**src/rtl/adder_tree_pkg.sv**
```systemverilog
// Shared width arithmetic and beat classification for the pipelined adder tree.
package adder_tree_pkg;

  // How a beat leaving the last tree level acts on the output stage.
  typedef enum logic [1:0] {
    BEAT_NONE   = 2'd0,
    BEAT_SINGLE = 2'd1,
    BEAT_ACC    = 2'd2,
    BEAT_CLOSE  = 2'd3
  } beat_kind_e;

  // Operand count for a tree of the given depth.
  function automatic int unsigned n_in(input int unsigned n_stage);
    return 32'd1 << n_stage;
  endfunction

  // Width of the full tree sum.
  function automatic int unsigned sum_w(input int unsigned in_w, input int unsigned n_stage);
    return in_w + n_stage;
  endfunction

  // Accumulator width: tree sum plus headroom.
  function automatic int unsigned acc_w(input int unsigned in_w, input int unsigned n_stage,
                                        input int unsigned acc_extra);
    return in_w + n_stage + acc_extra;
  endfunction

  // Width of each sum held at tree level k (level 0 is the raw operands).
  function automatic int unsigned level_w(input int unsigned in_w, input int unsigned k);
    return in_w + k;
  endfunction

  // Number of sums held at tree level k.
  function automatic int unsigned level_pairs(input int unsigned n_stage, input int unsigned k);
    return 32'd1 << (n_stage - k);
  endfunction

endpackage

```
**src/rtl/adder_tree_level.sv**
```systemverilog
// One registered adder tree level: N_PAIR pairwise sums plus valid/acc/last tags.
module adder_tree_level
  import adder_tree_pkg::*;
#(
  parameter int unsigned N_PAIR = 1,
  parameter int unsigned IN_W   = 2
) (
  input  logic                                        clk,
  input  logic                                        rst_n,
  input  logic                                        en,
  input  logic [2*N_PAIR*IN_W-1:0]                    in_data,
  input  logic                                        in_valid,
  input  logic                                        in_acc,
  input  logic                                        in_last,
  output logic [N_PAIR*level_w(IN_W, 1)-1:0]          out_data,
  output logic                                        out_valid,
  output logic                                        out_acc,
  output logic                                        out_last
);

  localparam int unsigned OUT_W = level_w(IN_W, 1);

  logic [N_PAIR*OUT_W-1:0] sums;

  // Pair operands 2j and 2j+1 into sum j, widened by one bit so nothing is lost.
  always_comb begin
    sums = '0;
    for (int unsigned j = 0; j < N_PAIR; j++) begin
      sums[j*OUT_W +: OUT_W] = {1'b0, in_data[(2*j)*IN_W +: IN_W]}
                             + {1'b0, in_data[(2*j+1)*IN_W +: IN_W]};
    end
  end

  // Valid tag is the only state that needs reset; it advances with the pipeline.
  always_ff @(posedge clk) begin
    if (!rst_n) begin
      out_valid <= 1'b0;
    end else if (en) begin
      out_valid <= in_valid;
    end
  end

  // Data and side tags load with the pipeline and are qualified by valid.
  always_ff @(posedge clk) begin
    if (en) begin
      out_data <= sums;
      out_acc  <= in_acc;
      out_last <= in_last;
    end
  end

endmodule

```
**src/rtl/pipelined_adder_tree.sv**
```systemverilog
// Pipelined unsigned adder tree with a saturating accumulator/output stage.
module pipelined_adder_tree
  import adder_tree_pkg::*;
#(
  parameter int unsigned N_STAGE   = 5,
  parameter int unsigned IN_W      = 2,
  parameter int unsigned ACC_EXTRA = 3,
  localparam int unsigned N_IN     = n_in(N_STAGE),
  localparam int unsigned SUM_W    = sum_w(IN_W, N_STAGE),
  localparam int unsigned ACC_W    = acc_w(IN_W, N_STAGE, ACC_EXTRA)
) (
  input  logic                 clk,
  input  logic                 rst_n,
  input  logic [N_IN*IN_W-1:0] wx,
  input  logic                 in_valid,
  output logic                 in_ready,
  input  logic                 acc_en,
  input  logic                 in_last,
  output logic [ACC_W-1:0]     y_out,
  output logic                 sat,
  output logic                 out_valid,
  input  logic                 out_ready
);

  logic advance;

  // The whole pipeline moves only when the output register is free or being drained.
  assign advance  = !out_valid || out_ready;
  assign in_ready = advance;

  for (genvar k = 1; k <= N_STAGE; k++) begin : g_lvl
    localparam int unsigned PAIRS = level_pairs(N_STAGE, k);
    localparam int unsigned W_IN  = level_w(IN_W, k - 1);

    logic [2*PAIRS*W_IN-1:0]   d_in;
    logic                      v_in;
    logic                      a_in;
    logic                      l_in;
    logic [PAIRS*(W_IN+1)-1:0] d_out;
    logic                      v_out;
    logic                      a_out;
    logic                      l_out;

    if (k == 1) begin : g_src
      assign d_in = wx;
      assign v_in = in_valid;
      assign a_in = acc_en;
      assign l_in = in_last;
    end else begin : g_src
      assign d_in = g_lvl[k-1].d_out;
      assign v_in = g_lvl[k-1].v_out;
      assign a_in = g_lvl[k-1].a_out;
      assign l_in = g_lvl[k-1].l_out;
    end

    adder_tree_level #(
      .N_PAIR (PAIRS),
      .IN_W   (W_IN)
    ) u_level (
      .clk       (clk),
      .rst_n     (rst_n),
      .en        (advance),
      .in_data   (d_in),
      .in_valid  (v_in),
      .in_acc    (a_in),
      .in_last   (l_in),
      .out_data  (d_out),
      .out_valid (v_out),
      .out_acc   (a_out),
      .out_last  (l_out)
    );
  end

  logic [SUM_W-1:0] tree_sum;
  logic             tree_valid;
  logic             tree_acc;
  logic             tree_last;

  assign tree_sum   = g_lvl[N_STAGE].d_out;
  assign tree_valid = g_lvl[N_STAGE].v_out;
  assign tree_acc   = g_lvl[N_STAGE].a_out;
  assign tree_last  = g_lvl[N_STAGE].l_out;

  logic [ACC_W-1:0] acc;
  logic             sticky;
  logic [ACC_W-1:0] ext_sum;
  logic [ACC_W-1:0] acc_sum;
  logic             acc_carry;
  logic [ACC_W-1:0] acc_next;
  beat_kind_e       kind;

  // Classify the final-level beat and form the saturated accumulator sum.
  always_comb begin
    kind                 = BEAT_NONE;
    ext_sum              = ACC_W'(tree_sum);
    {acc_carry, acc_sum} = {1'b0, acc} + {1'b0, ext_sum};
    acc_next             = acc_carry ? '1 : acc_sum;
    if (tree_valid) begin
      if (!tree_acc) begin
        kind = BEAT_SINGLE;
      end else if (!tree_last) begin
        kind = BEAT_ACC;
      end else begin
        kind = BEAT_CLOSE;
      end
    end
  end

  // Output register and accumulator; an independent beat leaves the accumulator alone.
  always_ff @(posedge clk) begin
    if (!rst_n) begin
      acc       <= '0;
      sticky    <= 1'b0;
      y_out     <= '0;
      sat       <= 1'b0;
      out_valid <= 1'b0;
    end else if (advance) begin
      unique case (kind)
        BEAT_SINGLE: begin
          y_out     <= ext_sum;
          sat       <= 1'b0;
          out_valid <= 1'b1;
        end
        BEAT_ACC: begin
          acc       <= acc_next;
          sticky    <= sticky | acc_carry;
          out_valid <= 1'b0;
        end
        BEAT_CLOSE: begin
          y_out     <= acc_next;
          sat       <= sticky | acc_carry;
          out_valid <= 1'b1;
          acc       <= '0;
          sticky    <= 1'b0;
        end
        default: begin
          out_valid <= 1'b0;
        end
      endcase
    end
  end

endmodule

```
**config.mk**
```make
export PLATFORM = ihp-sg13g2
export DESIGN_NAME = pipelined_adder_tree
export DESIGN_NICKNAME = d
export VERILOG_FILES = /design/src/rtl/adder_tree_pkg.sv /design/src/rtl/adder_tree_level.sv /design/src/rtl/pipelined_adder_tree.sv
export SDC_FILE = /design/constraint.sdc
export NUM_CORES = 1
export LEC_CHECK = 0
export BUFFER_PORTS_ARGS = -buffer_cell sg13g2_buf_2
export CAP_MARGIN = 30
export CORE_MARGIN = 25
export CORE_UTILIZATION = 60
export DETAILED_ROUTE_END_ITERATION = 8
export HOLD_SLACK_MARGIN = 0.03
export PLACE_DENSITY = 0.85
export SETUP_SLACK_MARGIN = 0.02
export SYNTH_ARGS = -nofsm -noshare
export SYNTH_HDL_FRONTEND = slang
export SYNTH_HIERARCHICAL = 1
export SYNTH_SLANG_ARGS = --single-unit
```
**constraint.sdc**
```tcl
create_clock -name clk -period 2.1 [get_ports clk]
set_clock_uncertainty 0.2 [all_clocks]
set_input_delay 0.21 -clock clk [delete_from_list [all_inputs] [get_ports clk]]
set_output_delay 0.21 -clock clk [all_outputs]
set_load 0.03 [all_outputs]
```
==> results of run 1 <==
[metrics by stage]
stage               hold slack, ns  setup slack (ns)
finish                      0.0822            0.0443
global route                0.0894           -0.0388
floorplan                   0.0632             0.302
CTS                         0.0344            0.0668
global placement            0.0753             0.410
detailed placement          0.0789             0.396
[cells in the mapped netlist (all sizes together)]
cell type	count
a21o	4
a21oi	90
a221oi	5
a22oi	25
and2	34
and3	3
and4	2
buf	31
dfrbpq	157
inv	26
mux2	66
nand2	58
nand2b	30
nand3	30
nand3b	6
nand4	5
nor2	72
nor2b	5
nor3	8
nor4	4
o21ai	99
or2	20
or3	2
or4	2
tiehi	6
xnor2	121
xor2	28
[area by class of cell]
type / instances / share of cell area
Sequential cell: 157 / 0.359
Multi-Input combinational cell: 719 / 0.372
Timing Repair Buffer: 242 / 0.139
Tie cell: 157 / 0.0532
Clock inverter: 3 / 0.000762
Clock buffer: 49 / 0.0702
Inverter: 26 / 0.00660
[flip-flops by register name, indices dropped and copies added, names as in the netlist]
| name | cells |
|---|---|
| g_lvl.u_level/out_data | 119 |
| acc | 10 |
| y_out | 10 |
| g_lvl.u_level/out_acc | 5 |
| g_lvl.u_level/out_last | 5 |
| g_lvl.u_level/out_valid | 5 |
| out_valid | 1 |
| sat | 1 |
| sticky | 1 |
[worst max-delay path by stage]
stage	startpoint	to	slack [ns]	cells past startpoint
2_1_floorplan	out_valid	acc[6]	0.30	8
3_3_place_gp	out_ready	g_lvl[1].u_level/out_data[22]	0.41	7
3_5_place_dp	out_ready	g_lvl[1].u_level/out_data[19]	0.40	7
4_1_cts	out_ready	g_lvl[1].u_level/out_data[8]	0.07	10
5_1_grt	out_ready	g_lvl[1].u_level/out_data[23]	-0.04	10
6_report	out_ready	g_lvl[1].u_level/out_data[23]	0.04	10
[worst max-delay path: stages]
cell and delay [ns]:
sg13g2_dlygate4sd3_1 0.35, sg13g2_buf_2 0.07, sg13g2_nand2b_2 0.13, sg13g2_buf_1 0.17, sg13g2_buf_2 0.17, sg13g2_buf_1 0.18, sg13g2_buf_2 0.18, sg13g2_o21ai_1 0.10
sg13g2_o21ai_1 0.13, sg13g2_dlygate4sd3_1 0.42
[routing by layer]
layer / vias to the layer above / routed length (um)
Metal4: 4 / 5300
Metal5: - / 33
Metal3: 664 / 14700
Metal1: 4018 / -
Metal2: 4166 / 20200
[kinds of logic after synthesis]
logic type,count (synthesis),synth area share
compound gates,223,0.132
xor+xnor,149,0.132
flops,157,0.470
buf+inv,57,0.0411
mux,66,0.0732
simple gates,281,0.149
other cells,6,0.00266
[timing repair]
item,in CTS,in global routing
gates resized for setup,0,7
endpoints found under the setup margin,0,12
hold buffers,116,0
hold endpoints to repair,69,0
[where the power goes]
part / internal [W] / switching [W]
sequential: 0.00497 / 0.000581
combinational: 0.00138 / 0.00112
clock: 0.00226 / 0.00106
total: 0.00861 / 0.00276
==> summary.md, run 1 <==
| Metric | Value |
|---|---|
| Vias after detailed routing | `8852` |
| Crit path DAT | `~2.1 ns` |
| Total number of H-tree levels | `5` |
| Number of tap cells inserted | `0` |
| Number of design-rule violations left by the first detailed-router iteration | `665` |
| Power density over the cells | `about 530 nW/um^2` |
| Final setup TNS | `0 ns` |
| Antenna-violating nets left | `0` |
| Vias per cell | `about 6.5` |
| Most utilized layer in the global route result | `Metal2` |
| Path class of the lowest-slack min-delay path | `register to register` |
| Number of global-route vias before repair | `around 8300` |
| Overall power after layout | `about 0.011 W` |
| Setup Viol. Count Final | `0` |
| Max FO, Critical Path | `8` |
| Cell count after placement | `1185` |
| Register area share after synthesis | `0.470` |
| Total gr overflow | `0` |
| Metal3 GRT Util | `0.142` |
| Number of buffers on the longest clock path | `3` |
| Worst slew pin tran | `0.323 ns` |
| Cell taking the most area after synthesis | `sg13g2_dfrbpq_1` |
| Failing checks | `max-fanout violations` |
| Cell leakage power | `548 nW` |
| Final antenna diode count | `0` |
| Final max-slew violation count | `0` |
| Final weighted congestion in routability-driven placement | `0.523` |
| F_max | `486 MHz` |
| Gate count after technology mapping | `939` |
| Period utilization | `0.979` |
| Most used cells in the layout excluding fill and tap cells | `sg13g2_dfrbpq_1, sg13g2_tiehi, sg13g2_xnor2_1` |
| Global Route Usage Sum | `0.110` |
| Worst min-delay path startpoint | `y_out[5]` |
| Hold EP | `y_out[5]` |
| Number of nets in the final layout | `roughly 1400` |
| Placed cell areas | `18000 um^2` |
| Number of flip-flops and latches in the synthesized netlist | `~160` |
| Number of cells traversed by the worst hold path | `2` |
| Final critical delay including setup and external delays | `roughly 2.1 ns` |
| Number of search-and-repair iterations in the first detailed-routing pass | `5` |
| R2R Setup Slk | `approximately 0.16 ns` |
| Post-CTS setup-driven buffer insertion count | `0` |
| Max transition margin | `0.871` |
| Source of the worst register-to-register timing path | `out_valid` |
| Starting density of the core | `0.612` |
| Ratio of cells with drive above 1 in the final layout | `0.123` |
| Chip height | `about 220 um` |
| Pin count of the biggest net entering global routing | `17` |
| Number of port buffers | `82` |
| Average wire length per cell after detail routing | `29.8 um` |
| Number of antenna violations at the first check in global routing | `0` |
| Run status | `finished with violations` |
| Utilization after layout | `0.801` |
| R2R depth | `8` |
| Area of the die | `46300 um^2` |
| Routed wire length | `40.3 mm` |
| Filler-free cell count of the finished design | `1353` |
| Sinks on the clock net | `157` |
| Num CTS Buffers | `49` |
| Boundary Pins | `83` |
| Root buffer cell | `sg13g2_buf_8` |
| Worst IR drop on VDD | `11.7 mV` |
| Area contributors post-synth | `sg13g2_dfrbpq_1, sg13g2_xnor2_1, sg13g2_mux2_1` |
| Cell area after technology mapping | `between 15000 and 20000 um^2` |
| Mean Syn Cell Area | `17.4 um^2` |
| Site row count | `43` |
| End of the worst register-to-register path | `g_lvl[1].u_level/out_data[23]` |
| Source-to-sink clock delay at the later pin of the worst-skew pair | `about 0.38 ns` |
| Max-cap viol count | `0` |
| Required time of the critical path | `approximately 2.2 ns` |
| Area fraction of the dominant cell type after synthesis | `0.470` |
| Filler instances | `863` |
| Metal2 track demand over resource | `0.300` |
| Endpoint type of the worst setup path | `register` |
| Startpoint-to-endpoint class of the critical path | `primary input to register` |
| Post-route DRC | `0` |
| Yosys cell types | `37` |
| Area of combinational cells with multiple inputs | `7970 um^2` |
| Global-route wire length before repair | `just under 60 mm` |
| GRT Metal4 Usage | `0.0150` |
| Placeable core region | `26800 um^2` |
| Count of synthesis-stage warnings from yosys | `8` |
| Total area of sequential cells | `7690 um^2` |
| Number of failing hold endpoints at the final stage | `0` |
| HPWL Detailed | `19.4 mm` |
| Pins over their fanout limit | `1` |
| Clock input transition at the sequential cells of the worst setup and hold paths | `0.03 ns` |
| Area growth from synthesis to final layout | `30.9%` |
| Critical path launch point type | `primary input` |
| Clock tree from TritonCTS | `built` |
| Horizontal die dimension | `around 220 um` |
| Layout Cell Area excl Fill | `21400 um^2` |
No activity file was read; power rests on OpenSTA's default activity.
==> run 2: changes to the inputs <==
Settings changed: PLACE_DENSITY 0.85 to 0.86, SYNTH_HIERARCHICAL 1 to not set.
==> summary.md, run 2 <==
| Metric | Value |
|---|---|
| Final critical delay including setup and external delays | `2.01 ns (-0.0501 ns)` |
| Number of nets in the final layout | `1454 (+2.3%)` |
| Pre-CTS worst setup slack | `0.256 ns (-0.140 ns)` |
| Run status | `finished with violations` |
| Count of synthesis-stage warnings from yosys | `1 (-7)` |
| Worst IR drop on VDD | `8.89 mV (-24%)` |
| Chip height | `213 um (-1.1%)` |
| Final worst setup slack | `0.0945 ns (+0.0501 ns)` |
| Total gr overflow | `0 (unchanged)` |
| Clock input transition at the sequential cells of the worst setup and hold paths | `0.02 ns (about the same)` |
| Average wire length per cell after detail routing | `22.9 um (-23%)` |
| Path class of the lowest-slack min-delay path | `register to register` |
| Period utilization | `0.955 (-0.0239)` |
| Horizontal die dimension | `213 um (-1.1%)` |
| Starting density of the core | `0.618 (+0.00636)` |
| Final antenna diode count | `0 (unchanged)` |
| Cell area after technology mapping | `15900 um^2 (-2.7%)` |
| Final max-slew violation count | `0 (unchanged)` |
| Total number of H-tree levels | `5 (unchanged)` |
| Power spent charging and discharging nets | `0.00248 W (-10%)` |
| Root buffer cell | `sg13g2_buf_8` |
| Number of flip-flops and latches in the synthesized netlist | `157 (unchanged)` |
| Number of search-and-repair iterations in the first detailed-routing pass | `5 (unchanged)` |
| Pin count of the biggest net entering global routing | `17 (unchanged)` |
| End of the worst register-to-register path | `g_lvl[1].u_level.out_data[44]` |
| Vias after detailed routing | `7937 (-10%)` |
| Biggest registers after layout | `g_lvl.u_level.out_data (119), acc (10), y_out (10)` |
| Max transition margin | `0.777 (-0.0943)` |
| Number of tap cells inserted | `0 (unchanged)` |
| R2R depth | `8 (unchanged)` |
| Placed cell areas | `17700 um^2 (-1.7%)` |
| Register area share after synthesis | `0.483 (+0.0133)` |
| HPWL Detailed | `19.9 mm (+2.7%)` |
| Source-to-sink clock delay at the later pin of the worst-skew pair | `0.37 ns (about the same)` |
| Combinational share of power | `0.198 (-0.022)` |
| Worst slew pin tran | `0.559 ns (+0.236 ns)` |
| Most frequent cell after synthesis | `sg13g2_nand2_1` |
| Sinks on the clock net | `157 (unchanged)` |
| Max-cap viol count | `0 (unchanged)` |
| Power Internal | `0.00836 W (-2.8%)` |
| Area fraction of the dominant cell type after synthesis | `0.483 (+0.0133)` |
| Switching part of the total power | `0.229 (-0.0139)` |
| Number of design-rule violations left by the first detailed-router iteration | `554 (-17%)` |
| Clock share of power | `0.301 (+0.009)` |
| Source of the worst register-to-register timing path | `out_valid` |
| Cell leakage power | `483 nW (-12%)` |
| Num CTS Buffers | `49 (unchanged)` |
| Final weighted congestion in routability-driven placement | `0.541 (+3.4%)` |
| Top cell types by occurrence after synthesis | `sg13g2_nand2_1, sg13g2_dfrbpq_1, sg13g2_xnor2_1, sg13g2_o21ai_1, sg13g2_a21oi_1` |
| Routed wire length | `31.7 mm (-21%)` |
| Number of failing hold endpoints at the final stage | `0 (unchanged)` |
| Area growth from synthesis to final layout | `32.8%` |
| Global-route wire length before repair | `51.0 mm (-13%)` |
| Startpoint-to-endpoint class of the critical path | `primary input to register` |
| Gate count after technology mapping | `975 (+3.8%)` |
| Layout Cell Area excl Fill | `21100 um^2 (-1.3%)` |
| Number of port buffers | `82 (unchanged)` |
| Most used cells in the layout excluding fill and tap cells | `sg13g2_nand2_1, sg13g2_dfrbpq_1, sg13g2_tiehi` |
| Clock tree from TritonCTS | `built` |
| Metal4 WL post-DR | `1.96 mm (-63%)` |
| Critical path launch point type | `primary input` |
| Worst hold slack after final layout | `0.0822 ns (+0.0000215 ns)` |
| Failing checks | `max-fanout violations` |
| Yosys cell types | `29 (-22%)` |
| Antenna-violating nets left | `0 (unchanged)` |
| Max reg flops | `119 (unchanged)` |
| Routed Metal2 length | `18.2 mm (-9.9%)` |
| Number of antenna violations at the first check in global routing | `0 (unchanged)` |
| Boundary Pins | `83 (unchanged)` |
| Placeable core region | `25800 um^2 (-3.7%)` |
| Setup Viol. Count Final | `0 (unchanged)` |
| Unrepaired setup endpoints after global routing | `no` |
| Endpoint type of the worst setup path | `register` |
| Power density over the cells | `513 nW/um^2 (-3.3%)` |
| Max FO, Critical Path | `8 (unchanged)` |
| Last element of the critical path | `g_lvl[1].u_level.out_data[44]` |
| Ratio of cells with drive above 1 in the final layout | `0.100 (-0.0231)` |
| Dominant synthesized flop cell | `sg13g2_dfrbpq_1` |
| Flop pwr share | `0.501 (+0.013)` |
| Top reg by flops | `g_lvl.u_level.out_data` |
| Crit path DAT | `2.06 ns (-0.05 ns)` |
| Global Route Usage Sum | `0.0949 (-0.0147)` |
| Cell taking the most area after synthesis | `sg13g2_dfrbpq_1` |
| Area of the die | `45300 um^2 (-2.1%)` |
| Final setup TNS | `0 ns (unchanged)` |
| Post-route DRC | `0 (unchanged)` |
| Worst Setup SP | `out_ready` |
| F_max | `499 MHz (+2.5%)` |
| Required time of the critical path | `2.15 ns (about the same)` |
| WL Metal3 | `11.5 mm (-22%)` |
| Mean Syn Cell Area | `16.3 um^2 (-6.3%)` |
| Area contributors post-synth | `sg13g2_dfrbpq_1, sg13g2_xnor2_1, sg13g2_o21ai_1` |
| Most common library cell in the layout ignoring fill and taps | `sg13g2_nand2_1` |
| Vias per cell | `5.73 (-12%)` |
| Worst min-delay path startpoint | `g_lvl[4].u_level.out_last` |
| Site row count | `42 (-2.3%)` |
| Number of global-route vias before repair | `7728 (-7.0%)` |
| Post-CTS setup-driven buffer insertion count | `0 (unchanged)` |
| Pins over their fanout limit | `1 (unchanged)` |
| R2R Setup Slk | `0.14 ns (-0.02 ns)` |
| Number of buffers on the longest clock path | `3 (unchanged)` |
run 2: worst min-delay path by stage:
stage                                   end  cells past startpoint
2_1_floorplan     g_lvl[5].u_level.out_last                      2
3_5_place_dp                       y_out[9]                      2
6_report          g_lvl[5].u_level.out_last                      2
4_1_cts        g_lvl[4].u_level.out_data[1]                      5
3_3_place_gp      g_lvl[5].u_level.out_last                      2
5_1_grt           g_lvl[5].u_level.out_last                      2
run 2: per-layer routing:
layer,up-vias,global-route usage,part of all wire
Metal5,-,0,0.00072
Metal4,5,0.00320,0.062
Metal1,4084,-,-
Metal2,3519,0.270,0.57
Metal3,329,0.123,0.36
run 2: cell families (layout without fill, tap and decap cells):
group | count (synthesis) | after routing | share of synthesized area
AOI/OAI and AO/OA | 257 | 257 | 0.161
muxes | 15 | 15 | 0.0171
DFF | 157 | 157 | 0.483
and+or+nand+nor | 311 | 311 | 0.155
buffers and inverters | 77 | 331 | 0.0398
xor gates and xnor gates | 157 | 157 | 0.143
other | 1 | 157 | 0.000456
run 2: worst max-delay path, stage by stage:
cell	delay, ns
sg13g2_dlygate4sd3_1	0.36
sg13g2_buf_2	0.08
sg13g2_nor2b_2	0.11
sg13g2_buf_2	0.16
sg13g2_buf_1	0.15
sg13g2_buf_1	0.18
sg13g2_buf_1	0.21
sg13g2_nor3_1	0.09
sg13g2_dlygate4sd3_1	0.39
sg13g2_a21o_1	0.11
run 2: metrics by stage:
stage	instances	util	total power [W]
4_1_cts	1384	0.820	0.0108
3_3_place_gp	1215	0.687	0.00719
6_report	1385	0.821	0.0108
2_1_floorplan	1131	-	0.00694
3_5_place_dp	1215	0.687	0.00730
5_1_grt	1385	0.821	0.0113
run 2: area by class of cell:
class                           instances  area (um^2)
Clock buffer                           49         1500
Clock inverter                          3         16.3
Fill cell                             862         4610
Inverter                               24          131
Multi-Input combinational cell        740         7590
Sequential cell                       157         7690
Tie cell                              157         1140
Timing Repair Buffer                  255         3070
run 2: power by group through the flow:
stage,clock (W),combinational [W],sequential [W]
6_report,0.00326,0.00215,0.00543
5_1_grt,0.00342,0.00239,0.00551
4_1_cts,0.00327,0.00208,0.00543
3_5_place_dp,0,0.00185,0.00545
3_3_place_gp,0,0.00178,0.00541
2_1_floorplan,0,0.00165,0.00529
run 2: repair_timing:
item	4_1_cts	5_1_grt
setup endpoints to repair	0	3
resized for setup	0	3
hold endpoints to repair	59	1
hold buffers	117	1
==> run 3: changes to the inputs <==
==> constraint.sdc (replaced) <==
create_clock -name clk -period 2.1 [get_ports clk]
set_clock_uncertainty 0.2 [all_clocks]
set_input_delay 0.105 -clock clk [delete_from_list [all_inputs] [get_ports clk]]
set_output_delay 0.105 -clock clk [all_outputs]
set_load 0.03 [all_outputs]
==> summary.md, run 3 (synthesized netlist as in run 2, its figures left out) <==
| Metric | Value |
|---|---|
| Number of global-route vias before repair | `7881 (+2.0%)` |
| Power density over the cells | `513 nW/um^2 (about the same)` |
| Max-cap viol count | `0 (unchanged)` |
| Final max-slew violation count | `0 (unchanged)` |
| Period utilization | `0.941 (-0.0137)` |
| Library cell contributing the largest single delay on the critical path | `sg13g2_dlygate4sd3_1` |
| Run status | `finished with violations` |
| Antenna-violating nets left | `0 (unchanged)` |
| WL Metal3 | `11.5 mm (about the same)` |
| Path class of the lowest-slack min-delay path | `register to register` |
| Area growth from synthesis to final layout | `32.9% (about the same)` |
| F_max | `506 MHz (+1.5%)` |
| Top Layer Used | `Metal5` |
| Site row count | `42 (unchanged)` |
| Placeable core region | `25800 um^2 (unchanged)` |
| Number of design-rule violations left by the first detailed-router iteration | `494 (-11%)` |
| Routed wire length | `32.5 mm (+2.5%)` |
| Total gr overflow | `0 (unchanged)` |
| Vias per cell | `5.76 (+0.47%)` |
| Final critical delay including setup and external delays | `1.98 ns (-0.0288 ns)` |
| Pins over their fanout limit | `1 (unchanged)` |
| Post-route DRC | `0 (unchanged)` |
| Horizontal die dimension | `213 um (unchanged)` |
| Overall power after layout | `0.0108 W (about the same)` |
| Critical path launch point type | `register` |
| Number of port buffers | `82 (unchanged)` |
| Number of antenna violations at the first check in global routing | `0 (unchanged)` |
| Root buffer cell | `sg13g2_buf_8` |
| Chip height | `213 um (unchanged)` |
| Unrepaired setup endpoints after global routing | `no` |
| Top reg by flops | `g_lvl.u_level.out_data` |
| Routed Metal2 length | `18.9 mm (+3.8%)` |
| Most used cells in the layout excluding fill and tap cells | `sg13g2_nand2_1, sg13g2_dfrbpq_1, sg13g2_tiehi` |
| Sinks on the clock net | `157 (unchanged)` |
| Biggest registers after layout | `g_lvl.u_level.out_data (119), acc (10), y_out (10)` |
| Final weighted congestion in routability-driven placement | `0.548 (+1.3%)` |
| Global-route wire length before repair | `52.3 mm (+2.6%)` |
| Global Route Usage Sum | `0.0977 (+0.00287)` |
| Filler instances | `911 (+5.7%)` |
| Max reg flops | `119 (unchanged)` |
| Crit path DAT | `2.04 ns (-0.02 ns)` |
| Startpoint-to-endpoint class of the critical path | `register to register` |
| Endpoint type of the worst setup path | `register` |
| Final antenna diode count | `0 (unchanged)` |
| Cell leakage power | `474 nW (-1.9%)` |
| Required time of the critical path | `2.17 ns (+0.02 ns)` |
| Post-CTS setup-driven buffer insertion count | `0 (unchanged)` |
| HPWL Detailed | `19.5 mm (-2.0%)` |
| Most common library cell in the layout ignoring fill and taps | `sg13g2_nand2_1` |
| Area of the die | `45300 um^2 (unchanged)` |
| Pin count of the biggest net entering global routing | `17 (unchanged)` |
| Source-to-sink clock delay at the later pin of the worst-skew pair | `0.38 ns (about the same)` |
| Max FO, Critical Path | `8 (unchanged)` |
| Number of buffers on the longest clock path | `3 (unchanged)` |
| Worst hold slack after final layout | `0.0941 ns (+0.0119 ns)` |
| Number of nets in the final layout | `1454 (unchanged)` |
| Clock tree from TritonCTS | `built` |
| Number of tap cells inserted | `0 (unchanged)` |
| Number of failing hold endpoints at the final stage | `0 (unchanged)` |
| Worst slew pin tran | `0.602 ns (+0.0427 ns)` |
| Setup Viol. Count Final | `0 (unchanged)` |
| Worst IR drop on VDD | `24.6 mV (+180%)` |
| Starting density of the core | `0.618 (unchanged)` |
| Vias after detailed routing | `7974 (+0.47%)` |
| Num CTS Buffers | `49 (unchanged)` |
| Total number of H-tree levels | `5 (unchanged)` |
| Cell Chain, Critical Path | `nor2b_2 > buf_2 > buf_1 > buf_1 > buf_1 > nor3_1 > dlygate4sd3_1 > a21o_1` |
| Ratio of cells with drive above 1 in the final layout | `0.102 (+0.00144)` |
| Max transition margin | `0.760 (-0.0170)` |
| Layout Cell Area excl Fill | `21200 um^2 (about the same)` |
| CP dominant cell by count | `sg13g2_buf_1` |
| Failing checks | `max-fanout violations` |
| Placed cell areas | `17700 um^2 (about the same)` |
| Delay contributed by the slowest stage of the critical path | `0.40 ns (about the same)` |
| Area of combinational cells with multiple inputs | `7590 um^2 (unchanged)` |
| Clock input transition at the sequential cells of the worst setup and hold paths | `0.03 ns (about the same)` |
| Boundary Pins | `83 (unchanged)` |
| Metal4 WL post-DR | `2.08 mm (+6.1%)` |
| Number of search-and-repair iterations in the first detailed-routing pass | `5 (unchanged)` |
| Average wire length per cell after detail routing | `23.5 um (+2.5%)` |
| Final setup TNS | `0 ns (unchanged)` |
| Total area of sequential cells | `7690 um^2 (unchanged)` |
run 3: cell types whose count changed in the layout (fill, tap and decap cells not counted):
cell,change
sg13g2_buf_1,-2
sg13g2_buf_2,+2
run 3: path summary, 6_finish.rpt:
kind                                            startpoint                            end  slack [ns]  cells after the start
worst max-delay path                             out_valid  g_lvl[1].u_level.out_data[38]        0.12                      8
worst min-delay path            g_lvl[3].u_level.out_valid     g_lvl[4].u_level.out_valid        0.09                      2
worst max register to register                   out_valid  g_lvl[1].u_level.out_data[38]        0.12                      8
worst min register to register  g_lvl[3].u_level.out_valid     g_lvl[4].u_level.out_valid        0.09                      2
run 3: stage by stage:
stage	setup WS (ns)	instances	util
after detailed placement	0.295	1215	0.687
after CTS	0.0547	1385	0.821
after global placement	0.376	1215	0.687
after floorplan	0.589	1131	-
after global routing	0.0284	1385	0.821
final	0.123	1385	0.821
run 3: final cells by class:
class                      instances  share of cell area
inverter                          24             0.00618
clock buffer                      49              0.0711
sequential                       157               0.364
clock inverter                     3            0.000772
multi-input combinational        740               0.359
timing repair buffer             255               0.145
tie                              157              0.0539
run 3: worst max-delay path: cells and delay by family, from the launching register on:
family	cells	cell delay [ns]
simple gates	2	0.26
buf+inv	5	1.11
compound gates	1	0.12
flops	1	0.18
run 3: layer usage:
metal   vias to the layer above  track usage
Metal1                     4087            -
Metal2                     3575        0.282
Metal3                      309        0.121
Metal4                        3      0.00591
Metal5                        -            0
run 3: timing repair:
action                                 CTS  global route
gates resized for setup                  0             3
setup endpoints to repair                0             8
endpoints found under the hold margin   64             0
hold buffers                           118             0
run 3: power breakdown:
part           total (W)  internal, W  switching (W)
logic            0.00214      0.00114       0.000999
registers        0.00543      0.00496       0.000466
clock network    0.00327      0.00226        0.00101
total             0.0108      0.00837        0.00248
